--- config.mk ---
export PLATFORM = ihp-sg13g2
export DESIGN_NAME = led_pattern_gen
export DESIGN_NICKNAME = d
export VERILOG_FILES = /design/src/rtl/led_pkg.sv /design/src/rtl/led_tick_gen.sv /design/src/rtl/led_pattern_gen.sv
export SDC_FILE = /design/constraint.sdc
export NUM_CORES = 1
export LEC_CHECK = 0
export BUFFER_PORTS_ARGS = -buffer_cell sg13g2_buf_2
export CORE_UTILIZATION = 42
export DETAILED_ROUTE_END_ITERATION = 6
export GPL_TIMING_DRIVEN = 1
export PLACE_DENSITY = 0.69
export SYNTH_ARGS = -nofsm -noshare
export SYNTH_HDL_FRONTEND = slang
export SYNTH_SLANG_ARGS = --single-unit
--- constraint.sdc ---
create_clock -name clk -period 3.1 [get_ports clk]
set_clock_uncertainty 0.1 [all_clocks]
set_input_delay 0.31 -clock clk [delete_from_list [all_inputs] [get_ports clk]]
set_output_delay 0.31 -clock clk [all_outputs]
set_load 0.01 [all_outputs]
--- src/rtl/led_pkg.sv ---
`default_nettype none
// ============================================================================
// Module      : led_pkg
// Description : Shared definitions for the key-press counter and the LED
//               pattern generator: mode encoding and default step period.
// Revision    : 1.0 - initial release
// ============================================================================
package led_pkg;

  typedef logic [2:0] mode_t;

  // Mode encoding, shared with the key counter that produces the held value.
  localparam mode_t MODE_OFF    = 3'd0;
  localparam mode_t MODE_ON     = 3'd1;
  localparam mode_t MODE_RUN_L  = 3'd2;
  localparam mode_t MODE_RUN_R  = 3'd3;
  localparam mode_t MODE_BOUNCE = 3'd4;
  localparam mode_t MODE_BLINK  = 3'd5;
  localparam mode_t MODE_COUNT  = 3'd6;
  localparam mode_t MODE_FILL   = 3'd7;

  // 0.25 s per pattern step at 50 MHz.
  localparam int unsigned TICK_CYCLES_DEFAULT = 12_500_000;

endpackage : led_pkg
`default_nettype wire

--- src/rtl/led_tick_gen.sv ---
`default_nettype none
// ============================================================================
// Module      : led_tick_gen
// Description : Free-running step-period counter. Counts 0..TICK_CYCLES-1 and
//               flags the last count; a synchronous clear restarts the period.
// Revision    : 1.0 - initial release
// Ports       :
//   clk  in  1  system clock
//   rst  in  1  asynchronous active-low reset
//   clr  in  1  synchronous restart of the period (count forced to 0)
//   tick out 1  high while the registered count equals TICK_CYCLES-1
// ============================================================================
module led_tick_gen
  import led_pkg::*;
#(
  parameter int unsigned TICK_CYCLES = TICK_CYCLES_DEFAULT  // must be >= 2
) (
  input  logic clk,
  input  logic rst,
  input  logic clr,
  output logic tick
);

  localparam int unsigned     CNT_W    = $clog2(TICK_CYCLES);
  localparam logic [CNT_W-1:0] CNT_LAST = CNT_W'(TICK_CYCLES - 1);

  logic [CNT_W-1:0] cnt_q;
  logic [CNT_W-1:0] cnt_d;

  always_comb begin
    cnt_d = cnt_q + CNT_W'(1);
    if (clr || (cnt_q == CNT_LAST)) begin
      cnt_d = '0;
    end
  end

  always_ff @(posedge clk or negedge rst) begin
    if (!rst) begin
      cnt_q <= '0;
    end else begin
      cnt_q <= cnt_d;
    end
  end

  // Compare on the registered count; the consumer decides whether a clear
  // in the same cycle suppresses the step.
  assign tick = (cnt_q == CNT_LAST);

endmodule : led_tick_gen
`default_nettype wire

--- src/rtl/led_pattern_gen.sv ---
`default_nettype none
// ============================================================================
// Module      : led_pattern_gen
// Description : Drives the LED bank with one of eight animated patterns chosen
//               by the held 3-bit mode. Patterns advance once per tick period;
//               any mode change reloads the pattern and restarts the period.
// Revision    : 1.0 - initial release
// Ports       :
//   clk  in  1      system clock
//   rst  in  1      asynchronous active-low reset
//   mode in  3      pattern select (held value from the key counter)
//   led  out LED_W  registered LED drive, 1 = on
//   step out 1      one-cycle pulse when led takes a stepped value
// ============================================================================
module led_pattern_gen
  import led_pkg::*;
#(
  parameter int unsigned LED_W       = 8,                   // must be >= 2
  parameter int unsigned TICK_CYCLES = TICK_CYCLES_DEFAULT  // must be >= 2
) (
  input  logic             clk,
  input  logic             rst,
  input  logic [2:0]       mode,
  output logic [LED_W-1:0] led,
  output logic             step
);

  localparam logic [LED_W-1:0] ALL_ONES = '1;
  localparam logic [LED_W-1:0] LSB_ONE  = LED_W'(1);
  localparam logic [LED_W-1:0] MSB_ONE  = {1'b1, {(LED_W-1){1'b0}}};

  mode_t            mode_q, mode_d;
  logic             dir_q, dir_d;      // bounce direction, 0 = toward MSB
  logic [LED_W-1:0] led_q, led_d;
  logic             step_q, step_d;

  logic mode_chg;
  logic tick;
  logic go_right;

  function automatic logic [LED_W-1:0] init_val(input mode_t m);
    case (m)
      MODE_ON, MODE_BLINK: init_val = ALL_ONES;
      MODE_RUN_L:          init_val = LSB_ONE;
      MODE_RUN_R:          init_val = MSB_ONE;
      MODE_BOUNCE:         init_val = LSB_ONE;
      default:             init_val = '0;   // OFF, COUNT, FILL
    endcase
  endfunction

  assign mode_chg = (mode != mode_q);

  led_tick_gen #(
    .TICK_CYCLES(TICK_CYCLES)
  ) u_tick (
    .clk (clk),
    .rst (rst),
    .clr (mode_chg),
    .tick(tick)
  );

  // Bounce turns around at either end. Deciding from the current position
  // (not only dir_q) means an endpoint can never shift the dot out of range.
  assign go_right = dir_q ? !led_q[0] : led_q[LED_W-1];

  always_comb begin
    mode_d = mode_q;
    dir_d  = dir_q;
    led_d  = led_q;
    step_d = 1'b0;

    if (mode_chg) begin
      mode_d = mode;
      led_d  = init_val(mode);
      dir_d  = 1'b0;
    end else if (tick) begin
      step_d = 1'b1;
      case (mode_q)
        MODE_OFF: led_d = '0;
        MODE_ON:  led_d = ALL_ONES;
        MODE_RUN_L: begin
          // A lost dot (not one-hot) is re-seeded rather than rotated.
          if ($onehot(led_q)) led_d = {led_q[LED_W-2:0], led_q[LED_W-1]};
          else                led_d = LSB_ONE;
        end
        MODE_RUN_R: begin
          if ($onehot(led_q)) led_d = {led_q[0], led_q[LED_W-1:1]};
          else                led_d = MSB_ONE;
        end
        MODE_BOUNCE: begin
          if (!$onehot(led_q)) begin
            led_d = LSB_ONE;
            dir_d = 1'b0;
          end else if (go_right) begin
            led_d = led_q >> 1;
            dir_d = !led_d[0];
          end else begin
            led_d = led_q << 1;
            dir_d = led_d[LED_W-1];
          end
        end
        MODE_BLINK: led_d = (led_q == ALL_ONES) ? '0 : ALL_ONES;
        MODE_COUNT: led_d = led_q + LSB_ONE;
        MODE_FILL: begin
          // Only thermometer codes (0, 1, 3, ..., all-ones) are legal here.
          if ((led_q == ALL_ONES) || ((led_q & (led_q + LSB_ONE)) != '0)) begin
            led_d = '0;
          end else begin
            led_d = (led_q << 1) | LSB_ONE;
          end
        end
        default: led_d = '0;
      endcase
    end
  end

  always_ff @(posedge clk or negedge rst) begin
    if (!rst) begin
      mode_q <= MODE_OFF;
      dir_q  <= 1'b0;
      led_q  <= '0;
      step_q <= 1'b0;
    end else begin
      mode_q <= mode_d;
      dir_q  <= dir_d;
      led_q  <= led_d;
      step_q <= step_d;
    end
  end

  assign led  = led_q;
  assign step = step_q;

endmodule : led_pattern_gen
`default_nettype wire

-- Yosys cells after proc, flatten, opt, wreduce, memory -nomap -nowiden
Index checks and enable logic that the tools add are counted.
- register bits after elaboration: 37
- bits of input ports: 5
- output and inout bits: 9
- logic and storage cells: 61
- add/sub/neg operators: 9
- eq/ne operators: 16
- mux-type cells: 19
- bitwise operators: 1
- reductions and logical operators: 11
- operators by type and width (operator ; count):
    8-bit 2-to-1 mux ; 8
    8-bit one-hot mux with 8 select lines ; 1
    24-bit by 1-bit adder with 24-bit output, second input constant ; 1
    24-bit == test, second input constant ; 1
    24-bit 2-to-1 mux ; 1
    8-bit one-hot mux with 3 select lines ; 1
    3-bit == test, second input constant ; 6
    3-bit by 2-bit == test with 1-bit output, second input constant ; 4
    1-bit by 1-bit adder with 2-bit output ; 4
    8-bit by 1-bit adder with 8-bit output, second input constant ; 1
    8-bit bitwise AND ; 1
    8-bit == test, second input constant ; 1
    1-bit 2-to-1 mux ; 8
    8-bit nonzero test ; 1
    2-bit by 2-bit adder with 3-bit output ; 2
    3-bit by 1-bit == test with 1-bit output, second input constant ; 2
    3-bit by 3-bit adder with 4-bit output ; 1
    4-bit by 1-bit == test with 1-bit output, second input constant ; 1
    2-bit nonzero test ; 2
    2-bit OR reduction ; 2
    3-bit zero test ; 1
    3-bit != test ; 1
    1-bit zero test ; 2
    1-bit logical OR ; 2
    2-bit AND reduction ; 1

-- Logic depth before layout (Yosys ltp)
Gate-level depths: netlist of the first run.
- depth after elaboration: 8
- depth in mapped cells: 9
- mapped depth without buffers: 6

-- Modules after synthesis
Synthesis of the first run repeated with hierarchy kept, for this count alone.
- cells, all modules: 338
- area, all modules: 4967.4 um^2
- by module, submodules not included (module ; times used ; cells an instance ; area each (um^2) ; seq. area each (um^2)):
    led_pattern_gen ; 1 ; 194 ; 2503.5 ; 636.9
    led_tick_gen ; 1 ; 144 ; 2464.0 ; 1175.7

-- Least setup slack after synthesis of the first run
Ideal clock, no wire load.
- path type: register to register
- start: register led_q[1] (netlist: led[1])
- end: register led_q[2] (netlist: led[2])
- setup time: 123 ps
- arrival: 1177 ps
- data required time: 2877 ps
- path slack: 1700 ps
- stages on the path, launching flop included: 8
- path buffers: 1
- period minus slack after synthesis: 1400 ps
- cells stage by stage: dfrbpq_1 > buf_16 > xnor2_1 > xnor2_1 > o21ai_1 > a221oi_1 > o21ai_1 > a21oi_1
- longest elaborated chain between the ends: 8
- elaborated cells between the ends (all ways): 18
- classes of those cells: add/sub (4); eq/ne (2); mux (9); bitwise (1); reduce/logical (2)
- RTL lines (item ; line ; text):
    start, declared ; led_pattern_gen.sv:34 ; logic [LED_W-1:0] led_q, led_d;
    start signal, assigned ; led_pattern_gen.sv:126 ; led_q <= led_d;
    1-bit by 1-bit adder with 2-bit output (not written as such) / 8-bit by 1-bit adder with 8-bit output (equally long branches) ; - ;
    2-bit by 2-bit adder with 3-bit output (not written as such) / 8-bit bitwise AND (equally long branches) ; - ;
    3-bit by 3-bit adder with 4-bit output (not written as such) / 8-bit nonzero test (equally long branches) ; - ;
    4-bit by 1-bit == test with 1-bit output / 1-bit logical OR (equally long branches) ; - ;
    8-bit 2-to-1 mux (on tied branches) ; - ;
    8-bit one-hot mux with 8 select lines * ; led_pattern_gen.sv:78 ; case (mode_q)
    8-bit 2-to-1 mux * ; led_pattern_gen.sv:76 ; end else if (tick) begin
    8-bit 2-to-1 mux * ; led_pattern_gen.sv:72 ; if (mode_chg) begin
Mark *: on every way between the ends. The rest lies on a longest branch, timed or not. The select of a mux whose other input is x is not followed.
A chain may end at the register's enable or synchronous reset.

-- Worst setup path after layout of the first run
- start: register led_q[6] (netlist: led[6])
- end: register led_q[2] (netlist: led[2])
- longest elaborated chain between the ends: 8
- elaborated cells between the ends (all ways): 17
- classes of those cells: add/sub (4); eq/ne (2); mux (8); bitwise (1); reduce/logical (2)
- RTL lines (item ; line):
    1-bit by 1-bit adder with 2-bit output (not written as such) / 8-bit by 1-bit adder with 8-bit output (equally long branches) ; -
    2-bit by 2-bit adder with 3-bit output (not written as such) / 8-bit bitwise AND (equally long branches) ; -
    3-bit by 3-bit adder with 4-bit output (not written as such) / 8-bit nonzero test (equally long branches) ; -
    4-bit by 1-bit == test with 1-bit output / 1-bit logical OR (equally long branches) ; -
    8-bit 2-to-1 mux (on tied branches) ; -
    8-bit one-hot mux with 8 select lines * ; led_pattern_gen.sv:78
    8-bit 2-to-1 mux * ; led_pattern_gen.sv:76
    8-bit 2-to-1 mux * ; led_pattern_gen.sv:72
Marked as above.

==> impl_results.md, run 1 <==
* Max FO, Critical Path at 7
* Metal3 Track Usage GR at 0.0960
* Leak at 381 nW
* # IOs at 14
* Routability cong. at 0.529
* Drt first pass iters at 4
* Num CTS Buffers at 9
* GR Overflow Total at 0
* Normalized max-slew margin at 0.855
* Final wirelength at 8150 um
* Final Non-Filler Cells at 338
* Kind of cell adding the most delay to the critical path: compound AO/OA/AOI/OAI gates
* GRT Util Overall at 0.0618
* Max Cap Viol at 0
* Syn_nets at 320
* Avg WL per Cell at 24.1 um
* Tcrit/Tclk final at 0.626
* Kind of critical path: flop to flop
* Netlist cell types at 30
* Worst vdd ir at 1270 uV
* Main synth FF type: dfrbpq_1
* CTS tree: built
* Final Hold Vio Count at 0
* Post-route DRC at 0
* Resized Gates After CTS at 0
* Die area at 19700 um^2
* Worst EP required at 3100 ps
* Max-fanout violation count at 0
* Vias at 2237
* Worst path bufs/invs at 1
* Fillers at 669
* PortBufs at 13
* Starting Density at 0.436
* Clock Sinks at 37
* Skew-Pair Late Insertion Delay at 230 ps
* Hold buffers post-CTS at 0
* Power Density at 225 nW/um^2
* Final antenna-violating net count at 0
* Critical path's slowest cell: a221oi_1
* Largest net degree at the start of global routing at 9
* Worst Hold Class: input port to flop
* Clk slew on worst S/H paths at 40 ps
* H-tree Lvls at 3
* Seq cells post-synth at 37
* Layout area overhead at 2.73%
* Outcome: complete, no violations
* Sequential area share after synthesis at 0.389
* Core Rows at 27
* DR vias/cell at 6.62
* Yosys warns at 1
* Number of antenna diodes at 0
* Share of cells above drive strength 1 at 0.0769
* Setup_tns at 0 ps
* Final setup fails at 0
* Synthesized instance count at 315
* Num tapcells at 0
* RSZ-0062 raised after global routing: false
* Metal4 usage at 0.00497
* First-pass GRT wire length at 13900 um
* Min cycle time layout at 1940 ps
* Syn avg cell area at 14.8 um^2
* Core area at 10700 um^2
* CP peak stage delay at 370 ps
* Arr. time, crit path at 1940 ps
* Postcts setup bufs at 0
* Die width at 140 um
* Setup crit end kind: flop
* GRT Max-Usage Layer: Metal2
* Metal2 usage at 0.153
* Worst Setup Start Kind: flop
* Drt initial violations at 168
* Initial antenna violation count at 0
* Placed Cells at 326
* Cell mode on critical path: o21ai_1
* Layout Nets at 342
* Syn Std Cell Area at 4660 um^2
* Clk root buf: buf_4
* Die height at 140 um
* Worst slew pin tran at 364 ps
* Number of global-route vias before repair at 2266
* Clk buf depth at 2
* DP HPWL at 6250 um
* Worst-path cell chain: buf_1 > xor2_1 > xnor2_1 > o21ai_1 > a221oi_1 > o21ai_1 > a21oi_1
* Slew Limit Fails at 0
* Achievable Freq at 0.515 GHz
## through the flow
stage / total power [mW] / worst slack (ps) / util / hold WS, ps / area [um^2]
3_3_place_gp: 0.864 / 1240 / 0.434 / 211 / 4640
2_1_floorplan: 0.826 / 1700 / - / 195 / 4660
4_1_cts: 1.08 / 1160 / 0.448 / 91.6 / 4780
5_1_grt: 1.13 / 975 / 0.448 / 73.1 / 4780
6_report: 1.08 / 1160 / 0.448 / 101 / 4780
3_5_place_dp: 0.867 / 1190 / 0.434 / 222 / 4640
## placed cells by master (no fill, tap or decap), drive strengths merged, types with 7 or more instances in the layout
| cell type | count |
|---|---|
| nor2 | 44 |
| buf | 43 |
| dfrbpq | 37 |
| nand2 | 24 |
| o21ai | 23 |
| xnor2 | 19 |
| a21oi | 17 |
| inv | 16 |
| xor2 | 16 |
| nand3 | 15 |
| a221oi | 12 |
| nand2b | 11 |
| nand4 | 10 |
| nor4 | 10 |
| and2 | 7 |
| nor3 | 7 |
## synthesized netlist by cell type (4+ instances only)
master,n,area share
a21o_1,4,0.011
dfrbpq_1,37,0.39
xor2_1,16,0.050
nor4_1,7,0.016
and4_1,6,0.019
nand2b_1,11,0.021
a221oi_1,12,0.037
nor2_1,44,0.069
o21ai_1,23,0.045
nand4_1,10,0.023
nor2b_1,5,0.0097
inv_1,13,0.015
and2_1,7,0.014
nand2_1,24,0.037
buf_4,6,0.019
a21oi_1,17,0.033
xnor2_1,19,0.059
buf_2,5,0.0097
nor3_1,6,0.012
buf_1,9,0.014
nand3_1,15,0.029
## layer usage
metal,up-vias,wire [um]
Metal1,1163,-
Metal2,1022,4160
Metal3,52,3720
Metal4,0,279
Metal5,-,0
## where the power goes
| part | switching, mW | internal [mW] | total (mW) |
|---|---|---|---|
| Combinational | 0.120 | 0.0659 | 0.186 |
| Clock | 0.107 | 0.109 | 0.216 |
| Sequential | 0.0147 | 0.661 | 0.676 |
## state kept, by name, indices dropped and copies added, names as in the netlist
signal        cells
step              1
mode_q            3
led               8
u_tick.cnt_q     24
dir_q             1
## path summary, 6_finish.rpt
path	start	endpoint	slack [ps]	cells past startpoint
worst max-delay path	led[6]	led[2]	1160	7
worst min-delay path	mode[2]	mode_q[2]	100	1
worst max register to register	led[6]	led[2]	1160	7
worst min register to register	u_tick.cnt_q[21]	u_tick.cnt_q[21]	230	2
max in group asynchronous	rst	u_tick.cnt_q[4]	2200	3
min in group asynchronous	rst	u_tick.cnt_q[20]	170	1
## worst reg2reg max path, stage by stage, from the launching register on
cell and delay [ps]:
dfrbpq_1 260, buf_1 220, xor2_1 170, xnor2_1 300, o21ai_1 190, a221oi_1 370
o21ai_1 130, a21oi_1 90
## cells by family (layout without fill, tap and decap cells)
group | Yosys count | count (layout) | synth area share
buffers and inverters | 36 | 59 | 0.0775
AOI/OAI and AO/OA | 58 | 58 | 0.131
xor gates and xnor gates | 35 | 35 | 0.109
and+or+nand+nor | 149 | 149 | 0.293
DFF | 37 | 37 | 0.389
## area by class of cell
class,instances,area [um^2],share of cell area
clock inverters,3,16.3,0.00341
repair buffers,34,270,0.0565
clock buffers,9,131,0.0273
multi-input cells,242,2480,0.519
flip-flops and latches,37,1810,0.379
inverters,13,70.8,0.0148
Power figures use the tool's default switching activity.
==> inputs of run 2 (changes only) <==
==> constraint.sdc (replaced) <==
create_clock -name clk -period 1.8 [get_ports clk]
set_clock_uncertainty 0.1 [all_clocks]
set_input_delay 0.18 -clock clk [delete_from_list [all_inputs] [get_ports clk]]
set_output_delay 0.18 -clock clk [all_outputs]
set_load 0.01 [all_outputs]
==> run 2 against run 1 <==
Compared with the run above:
- count of clock-buffer cells in the layout stayed put
- clock power up 71%
- register-to-register slack worse by 990 ps
- sequential power increased by 72%
- combinational power is 75% higher
- power increased by 72%
- wire length down 0.65%
- global-route usage barely moved
- die area unchanged
- fmax up 19%
- cell count grew 1.8%
- largest cell class unchanged
==> impl_results.md, run 2 (same netlist as run 1, synthesis figures left out) <==
* Final Hold Vio Count at 0 (unchanged)
* Int Pwr at 1.45 mW (+73%)
* Final antenna-violating net count at 0 (unchanged)
* Worst EP required at 1800 ps (-1300 ps)
* First-pass GRT wire length at 14100 um (+1.1%)
* Die area at 19700 um^2 (unchanged)
* Largest register FFs at 24 (unchanged)
* Fillers at 649 (-3.0%)
* Share of cells above drive strength 1 at 0.0814 (+0.00447)
* Commonest non-fill, non-tap cell in the layout: nor2_1
* Number of global-route vias before repair at 2369 (+4.5%)
* Net Sw Frac at 0.221 (-0.00301)
* Number of antenna diodes at 0 (unchanged)
* Layout area overhead at 4.32%
* Final setup fails at 0 (unchanged)
* Combinational fraction of design power at 0.175 (+0.002)
* Most frequent cells in the layout: nor2_1, dfrbpq_1, nand2_1
* Achievable Freq at 0.611 GHz (+19%)
* Clock share of power at 0.198 (-0.002)
* GR Overflow Total at 0 (unchanged)
* Starting Density at 0.436 (unchanged)
* Max Cap Viol at 0 (unchanged)
* Drt initial violations at 238 (+42%)
* Post-route DRC at 0 (unchanged)
* Metal3 Track Usage GR at 0.104 (+0.00811)
* Initial antenna violation count at 0 (unchanged)
* Die width at 140 um (unchanged)
* Leak at 381 nW (about the same)
* Postcts setup bufs at 0 (unchanged)
* Final wirelength at 8100 um (-0.65%)
* Seq pwr share at 0.626 (about the same)
* Clk slew on worst S/H paths at 40 ps (about the same)
* Avg WL per Cell at 23.5 um (-2.4%)
* Max FO, Critical Path at 8 (+1)
* Num CTS Buffers at 9 (unchanged)
* Worst Setup Start Kind: flop
* Max-fanout violation count at 0 (unchanged)
* Die height at 140 um (unchanged)
* Psw at 0.410 mW (+70%)
* Worst slew pin tran at 335 ps (-28.7 ps)
* Worst Hold Class: input port to asynchronous set/reset pin
* Clk root buf: buf_4
* Metal4 usage at 0 (-0.00497)
* Normalized max-slew margin at 0.866 (+0.0115)
* Kind of critical path: flop to flop
* Outcome: complete, no violations
* Metal2 usage at 0.148 (-0.00544)
* RSZ-0062 raised after global routing: false
* Clock Sinks at 37 (unchanged)
* Worst vdd ir at 3580 uV (+180%)
* DP HPWL at 6240 um (-0.18%)
* Largest net degree at the start of global routing at 9 (unchanged)
* GRT Max-Usage Layer: Metal2
* Arr. time, crit path at 1630 ps (-310 ps)
* Clk buf depth at 2 (unchanged)
* Vias at 2241 (+0.18%)
* Core area at 10700 um^2 (unchanged)
* CTS tree: built
* Setup_tns at 0 ps (unchanged)
* Hold slack at 104 ps (+3.44 ps)
* Tcrit/Tclk final at 0.909 (+0.283)
* GRT Util Overall at 0.0618 (about the same)
* PortBufs at 13 (unchanged)
* Core Rows at 27 (unchanged)
* Pwr Total at 1.86 mW (+72%)
* Drt first pass iters at 4 (unchanged)
* Most flops, register: u_tick.cnt_q
* H-tree Lvls at 3 (unchanged)
* Power Density at 382 nW/um^2 (+70%)
* Setup crit end kind: flop
* DR vias/cell at 6.51 (-1.6%)
* Slew Limit Fails at 0 (unchanged)
* # IOs at 14 (unchanged)
* Routability cong. at 0.475 (-10%)
* Skew-Pair Late Insertion Delay at 220 ps (about the same)
* Min cycle time layout at 1640 ps (-305 ps)
* Layout Nets at 348 (+1.8%)
* Num tapcells at 0 (unchanged)
==> run 2: cell types whose count changed in the layout (fill, tap and decap cells not counted) <==
cell	change
buf_2	+2
dlygate4sd3_1	+3
buf_1	+1
==> run 2: metrics by stage <==
step	instances	worst slack [ps]	cell area, um^2	util
after global routing	344	43.4	4860	0.455
after CTS	344	163	4860	0.455
final	344	164	4860	0.455
after detailed placement	329	164	4660	0.437
after global placement	329	177	4660	0.437
after floorplan	315	400	4660	-
==> run 2: power groups by stage <==
stage	registers (mW)	logic, mW	clock network, mW
finish	1.16	0.325	0.369
global route	1.17	0.362	0.419
CTS	1.16	0.323	0.383
detailed placement	1.18	0.317	0
global placement	1.18	0.317	0
floorplan	1.17	0.252	0
==> run 2: cell type report <==
cell class / instances / area [um^2] / share of cell area
Multi-Input combinational cell: 242 / 2480 / 0.511
Clock inverter: 3 / 16.3 / 0.00336
Timing Repair Buffer: 40 / 345 / 0.0709
Clock buffer: 9 / 131 / 0.0269
Inverter: 13 / 70.8 / 0.0146
Sequential cell: 37 / 1810 / 0.373
==> run 2: path summary, 6_finish.rpt <==
check,startpoint,endpoint,slack (ps),cells past startpoint
worst max-delay path,u_tick.cnt_q[2],led[5],160,7
max in group asynchronous,rst,mode_q[2],1060,3
worst max register to register,u_tick.cnt_q[2],led[5],160,7
min in group clk,u_tick.cnt_q[21],u_tick.cnt_q[21],230,2
worst min-delay path,rst,u_tick.cnt_q[16],100,1
worst min register to register,u_tick.cnt_q[21],u_tick.cnt_q[21],230,2
==> run 2: repair_timing <==
| action | in CTS | in global routing |
|---|---|---|
| hold buffers | 3 | 0 |
| resized for setup | 0 | 0 |
| hold endpoints to repair | 3 | 0 |
==> run 2: critical path, stage by stage, from the launching register on <==
cell	delay, ps
dfrbpq_1	220
nand3_1	180
or2_1	190
nor4_2	290
or2_1	190
buf_1	190
o21ai_1	100
a21oi_1	80
==> run 2: routing by layer <==
| metal | wire [um] | vias up |
|---|---|---|
| Metal5 | 0 | - |
| Metal4 | 265 | 0 |
| Metal3 | 3860 | 43 |
| Metal2 | 3980 | 1021 |
| Metal1 | - | 1177 |
==> inputs of run 3 (changes only) <==
--- a/config.mk
+++ b/config.mk
@@ -5,11 +5,13 @@
 export SDC_FILE = /design/constraint.sdc
 export NUM_CORES = 1
 export LEC_CHECK = 0
+export ABC_AREA = 1
+export ABC_CLOCK_PERIOD_IN_PS = 1800
 export BUFFER_PORTS_ARGS = -buffer_cell sg13g2_buf_2
 export CORE_UTILIZATION = 42
 export DETAILED_ROUTE_END_ITERATION = 6
 export GPL_TIMING_DRIVEN = 1
-export PLACE_DENSITY = 0.69
+export PLACE_DENSITY = 0.7
 export SYNTH_ARGS = -nofsm -noshare
 export SYNTH_HDL_FRONTEND = slang
 export SYNTH_SLANG_ARGS = --single-unit
==> run 3 against run 2 <==
Compared with the run above:
- worst setup slack lost 90 ps
- power shrank 1.4%
- flip-flop and latch count is the same
- via count shrank 1.8%
- largest power group unchanged
- wire length shrank 10%
- critical path depth grew 6
==> impl_results.md, run 3 <==
* Layout Nets at 368 (+5.7%)
* Post-synth top area share at 0.445 (+0.0563)
* Skew-Pair Late Insertion Delay at 230 ps (about the same)
* Clock Sinks at 37 (unchanged)
* Count leader, synth: inv_1
* Yosys warns at 1 (unchanged)
* Most frequent cells in the layout: inv_1, nor2_1, nand2_1, nor3_1
* Layout area overhead at 13.6%
* Synth area leader: dfrbpq_1
* Pwr Total at 1.83 mW (-1.4%)
* Vias at 2200 (-1.8%)
* Syn_nets at 313 (-2.2%)
* GRT Util Overall at 0.0580 (-0.00386)
* CP peak stage delay at 190 ps (-100 ps)
* Synth cell count leaders: inv_1, nor2_1, dfrbpq_1
* Commonest non-fill, non-tap cell in the layout: inv_1
* Final antenna-violating net count at 0 (unchanged)
* Die area at 17800 um^2 (-9.6%)
* Critical path's slowest cell: dfrbpq_2
* Setup_tns at 0 ps (unchanged)
* Area contributors post-synth: dfrbpq_1, nor2_1, nor3_1
* Final wirelength at 7290 um (-10%)
* Worst path bufs/invs at 2 (+1)
* Seq cells post-synth at 37 (unchanged)
* Worst EP required at 1810 ps (about the same)
* Most flops, register: u_tick.cnt_q
* CTS tree: built
* Max Cap Viol at 0 (unchanged)
* Outcome: complete, no violations
* Die width at 133 um (-4.9%)
* DR vias/cell at 6.04 (-7.2%)
* Sequential area share after synthesis at 0.445 (+0.0563)
* Setup crit end kind: flop
* Kind of critical path: flop to flop
* Max FO, Critical Path at 3 (-5)
* Initial antenna violation count at 0 (unchanged)
* Normalized max-slew margin at 0.890 (+0.0236)
* PortBufs at 13 (unchanged)
* DP Worst Slack at -18.1 ps (-182 ps)
* # IOs at 14 (unchanged)
* Clk buf depth at 2 (unchanged)
* Cell mode on critical path: nor3_2
* Tcrit/Tclk final at 0.959 (+0.0498)
* Core Util, Final at 0.500 (+0.0448)
* Clk slew on worst S/H paths at 40 ps (about the same)
* Core area at 9250 um^2 (-13%)
* Post-route DRC at 0 (unchanged)
* Number of antenna diodes at 0 (unchanged)
* Clk root buf: buf_4
* Number of global-route vias before repair at 2147 (-9.4%)
* Routability cong. at 0.484 (+2.0%)
* Final setup fails at 0 (unchanged)
* RSZ-0062 raised after global routing: true
* Die height at 133 um (-4.9%)
* H-tree Lvls at 3 (unchanged)
* DP HPWL at 5490 um (-12%)
* Slew Limit Fails at 0 (unchanged)
* Setup ws final at 74.3 ps (-89.6 ps)
* Final Hold Vio Count at 0 (unchanged)
* Largest register FFs at 24 (unchanged)
* Syn avg cell area at 13.2 um^2 (-11%)
* Kind of cell adding the most delay to the critical path: simple AND/OR/NAND/NOR gates
* Drt initial violations at 158 (-34%)
* Arr. time, crit path at 1740 ps (+110 ps)
* GR Overflow Total at 0 (unchanged)
* Avg WL per Cell at 20.0 um (-15%)
* Achievable Freq at 0.579 GHz (-5.2%)
* Main synth FF type: dfrbpq_1
* Starting Density at 0.440 (+0.00368)
* Drt first pass iters at 4 (unchanged)
* Worst slew pin tran at 276 ps (-59.2 ps)
* Netlist cell types at 22 (-27%)
* Leak at 302 nW (-21%)
* Worst-path cell chain: nand2_2 > nor3_2 > nand4_1 > buf_2 > nor3_2 > nand4_1 > buf_4 > nor4_2 > nand3_1 > nor3_2 > nand3_1 > nand2_1 > nor2b_2
* Worst vdd ir at 3240 uV (-9.5%)
* Largest net degree at the start of global routing at 9 (unchanged)
* Num CTS Buffers at 9 (unchanged)
* Num tapcells at 0 (unchanged)
* Power Density at 396 nW/um^2 (+3.6%)
* Synthesized instance count at 308 (-2.2%)
* Worst Setup Start Kind: flop
* Max-fanout violation count at 0 (unchanged)
* Worst Hold Class: input port to asynchronous set/reset pin
* Core Rows at 25 (-7.4%)
* Min cycle time layout at 1730 ps (+89.6 ps)
* Share of cells above drive strength 1 at 0.121 (+0.0395)
* First-pass GRT wire length at 11900 um (-15%)
* Syn Std Cell Area at 4070 um^2 (-13%)
==> run 3: changes by cell type in the layout (fill, tap and decap cells not counted), moves of 9 or more <==
| cell | change |
|---|---|
| inv_1 | +36 |
| xnor2_1 | -13 |
| nor3_1 | +29 |
| buf_1 | +11 |
| a221oi_1 | -12 |
| nand2b_1 | -11 |
| a22oi_1 | +9 |
| xor2_1 | -15 |
| nand2_1 | +11 |
==> run 3: cell families (layout without fill, tap and decap cells) <==
| group | after synthesis | count (layout) | synth area share |
|---|---|---|---|
| flops | 37 | 37 | 0.445 |
| simple gates | 163 | 163 | 0.344 |
| buf+inv | 59 | 115 | 0.0838 |
| compound gates | 42 | 42 | 0.102 |
| xor+xnor | 7 | 7 | 0.0250 |
==> run 3: worst paths after layout <==
check                              endpoint  depth (start not counted)  slack, ps            start
max                        u_tick.cnt_q[23]                         13         70  u_tick.cnt_q[1]
min                        u_tick.cnt_q[16]                          1         80              rst
max reg2reg                u_tick.cnt_q[23]                         13         70  u_tick.cnt_q[1]
max in group asynchronous   u_tick.cnt_q[2]                          3        970              rst
min in group clk            u_tick.cnt_q[0]                          1        170  u_tick.cnt_q[0]
min reg2reg                 u_tick.cnt_q[0]                          1        170  u_tick.cnt_q[0]
==> run 3: timing repair <==
item	4_1_cts	5_1_grt
setup buffers	1	10
endpoints found under the hold margin	3	0
pin swaps	1	3
resized for setup	0	12
setup endpoints to repair	2	15
hold buffers	3	0
==> run 3: per-layer routing <==
layer   global-route usage  routed length, um  up-vias
Metal2               0.137               3670      986
Metal5                   0                 14        -
Metal1                   -                  -     1165
Metal3              0.0990               3390       46
Metal4                   0                221        3
==> run 3: final cells by class <==
type	count	area, um^2
Clock buffer	9	131
Clock inverter	3	16.3
Fill cell	567	4630
Inverter	50	274
Multi-Input combinational cell	212	1940
Sequential cell	37	1820
Timing Repair Buffer	53	448
==> run 3: worst reg2reg max path, stage delays in order, from the launching register on <==
cell,delay (ps)
dfrbpq_2,190
nand2_2,70
nor3_2,90
nand4_1,100
buf_2,110
nor3_2,90
nand4_1,130
buf_4,110
nor4_2,110
nand3_1,150
nor3_2,100
nand3_1,120
nand2_1,50
nor2b_2,90
==> run 3: per-stage QoR <==
step | cell area, um^2 | cells | hold WS (ps)
6_report | 4620 | 364 | 77.6
5_1_grt | 4620 | 364 | 67.2
4_1_cts | 4530 | 355 | 71.4
3_5_place_dp | 4310 | 339 | 174
3_3_place_gp | 4310 | 339 | 167
2_1_floorplan | 4070 | 308 | 158
==> run 3: power by group <==
part | total, mW | internal (mW) | switching [mW]
registers | 1.18 | 1.15 | 0.0296
clock network | 0.376 | 0.188 | 0.188
logic | 0.276 | 0.0974 | 0.179
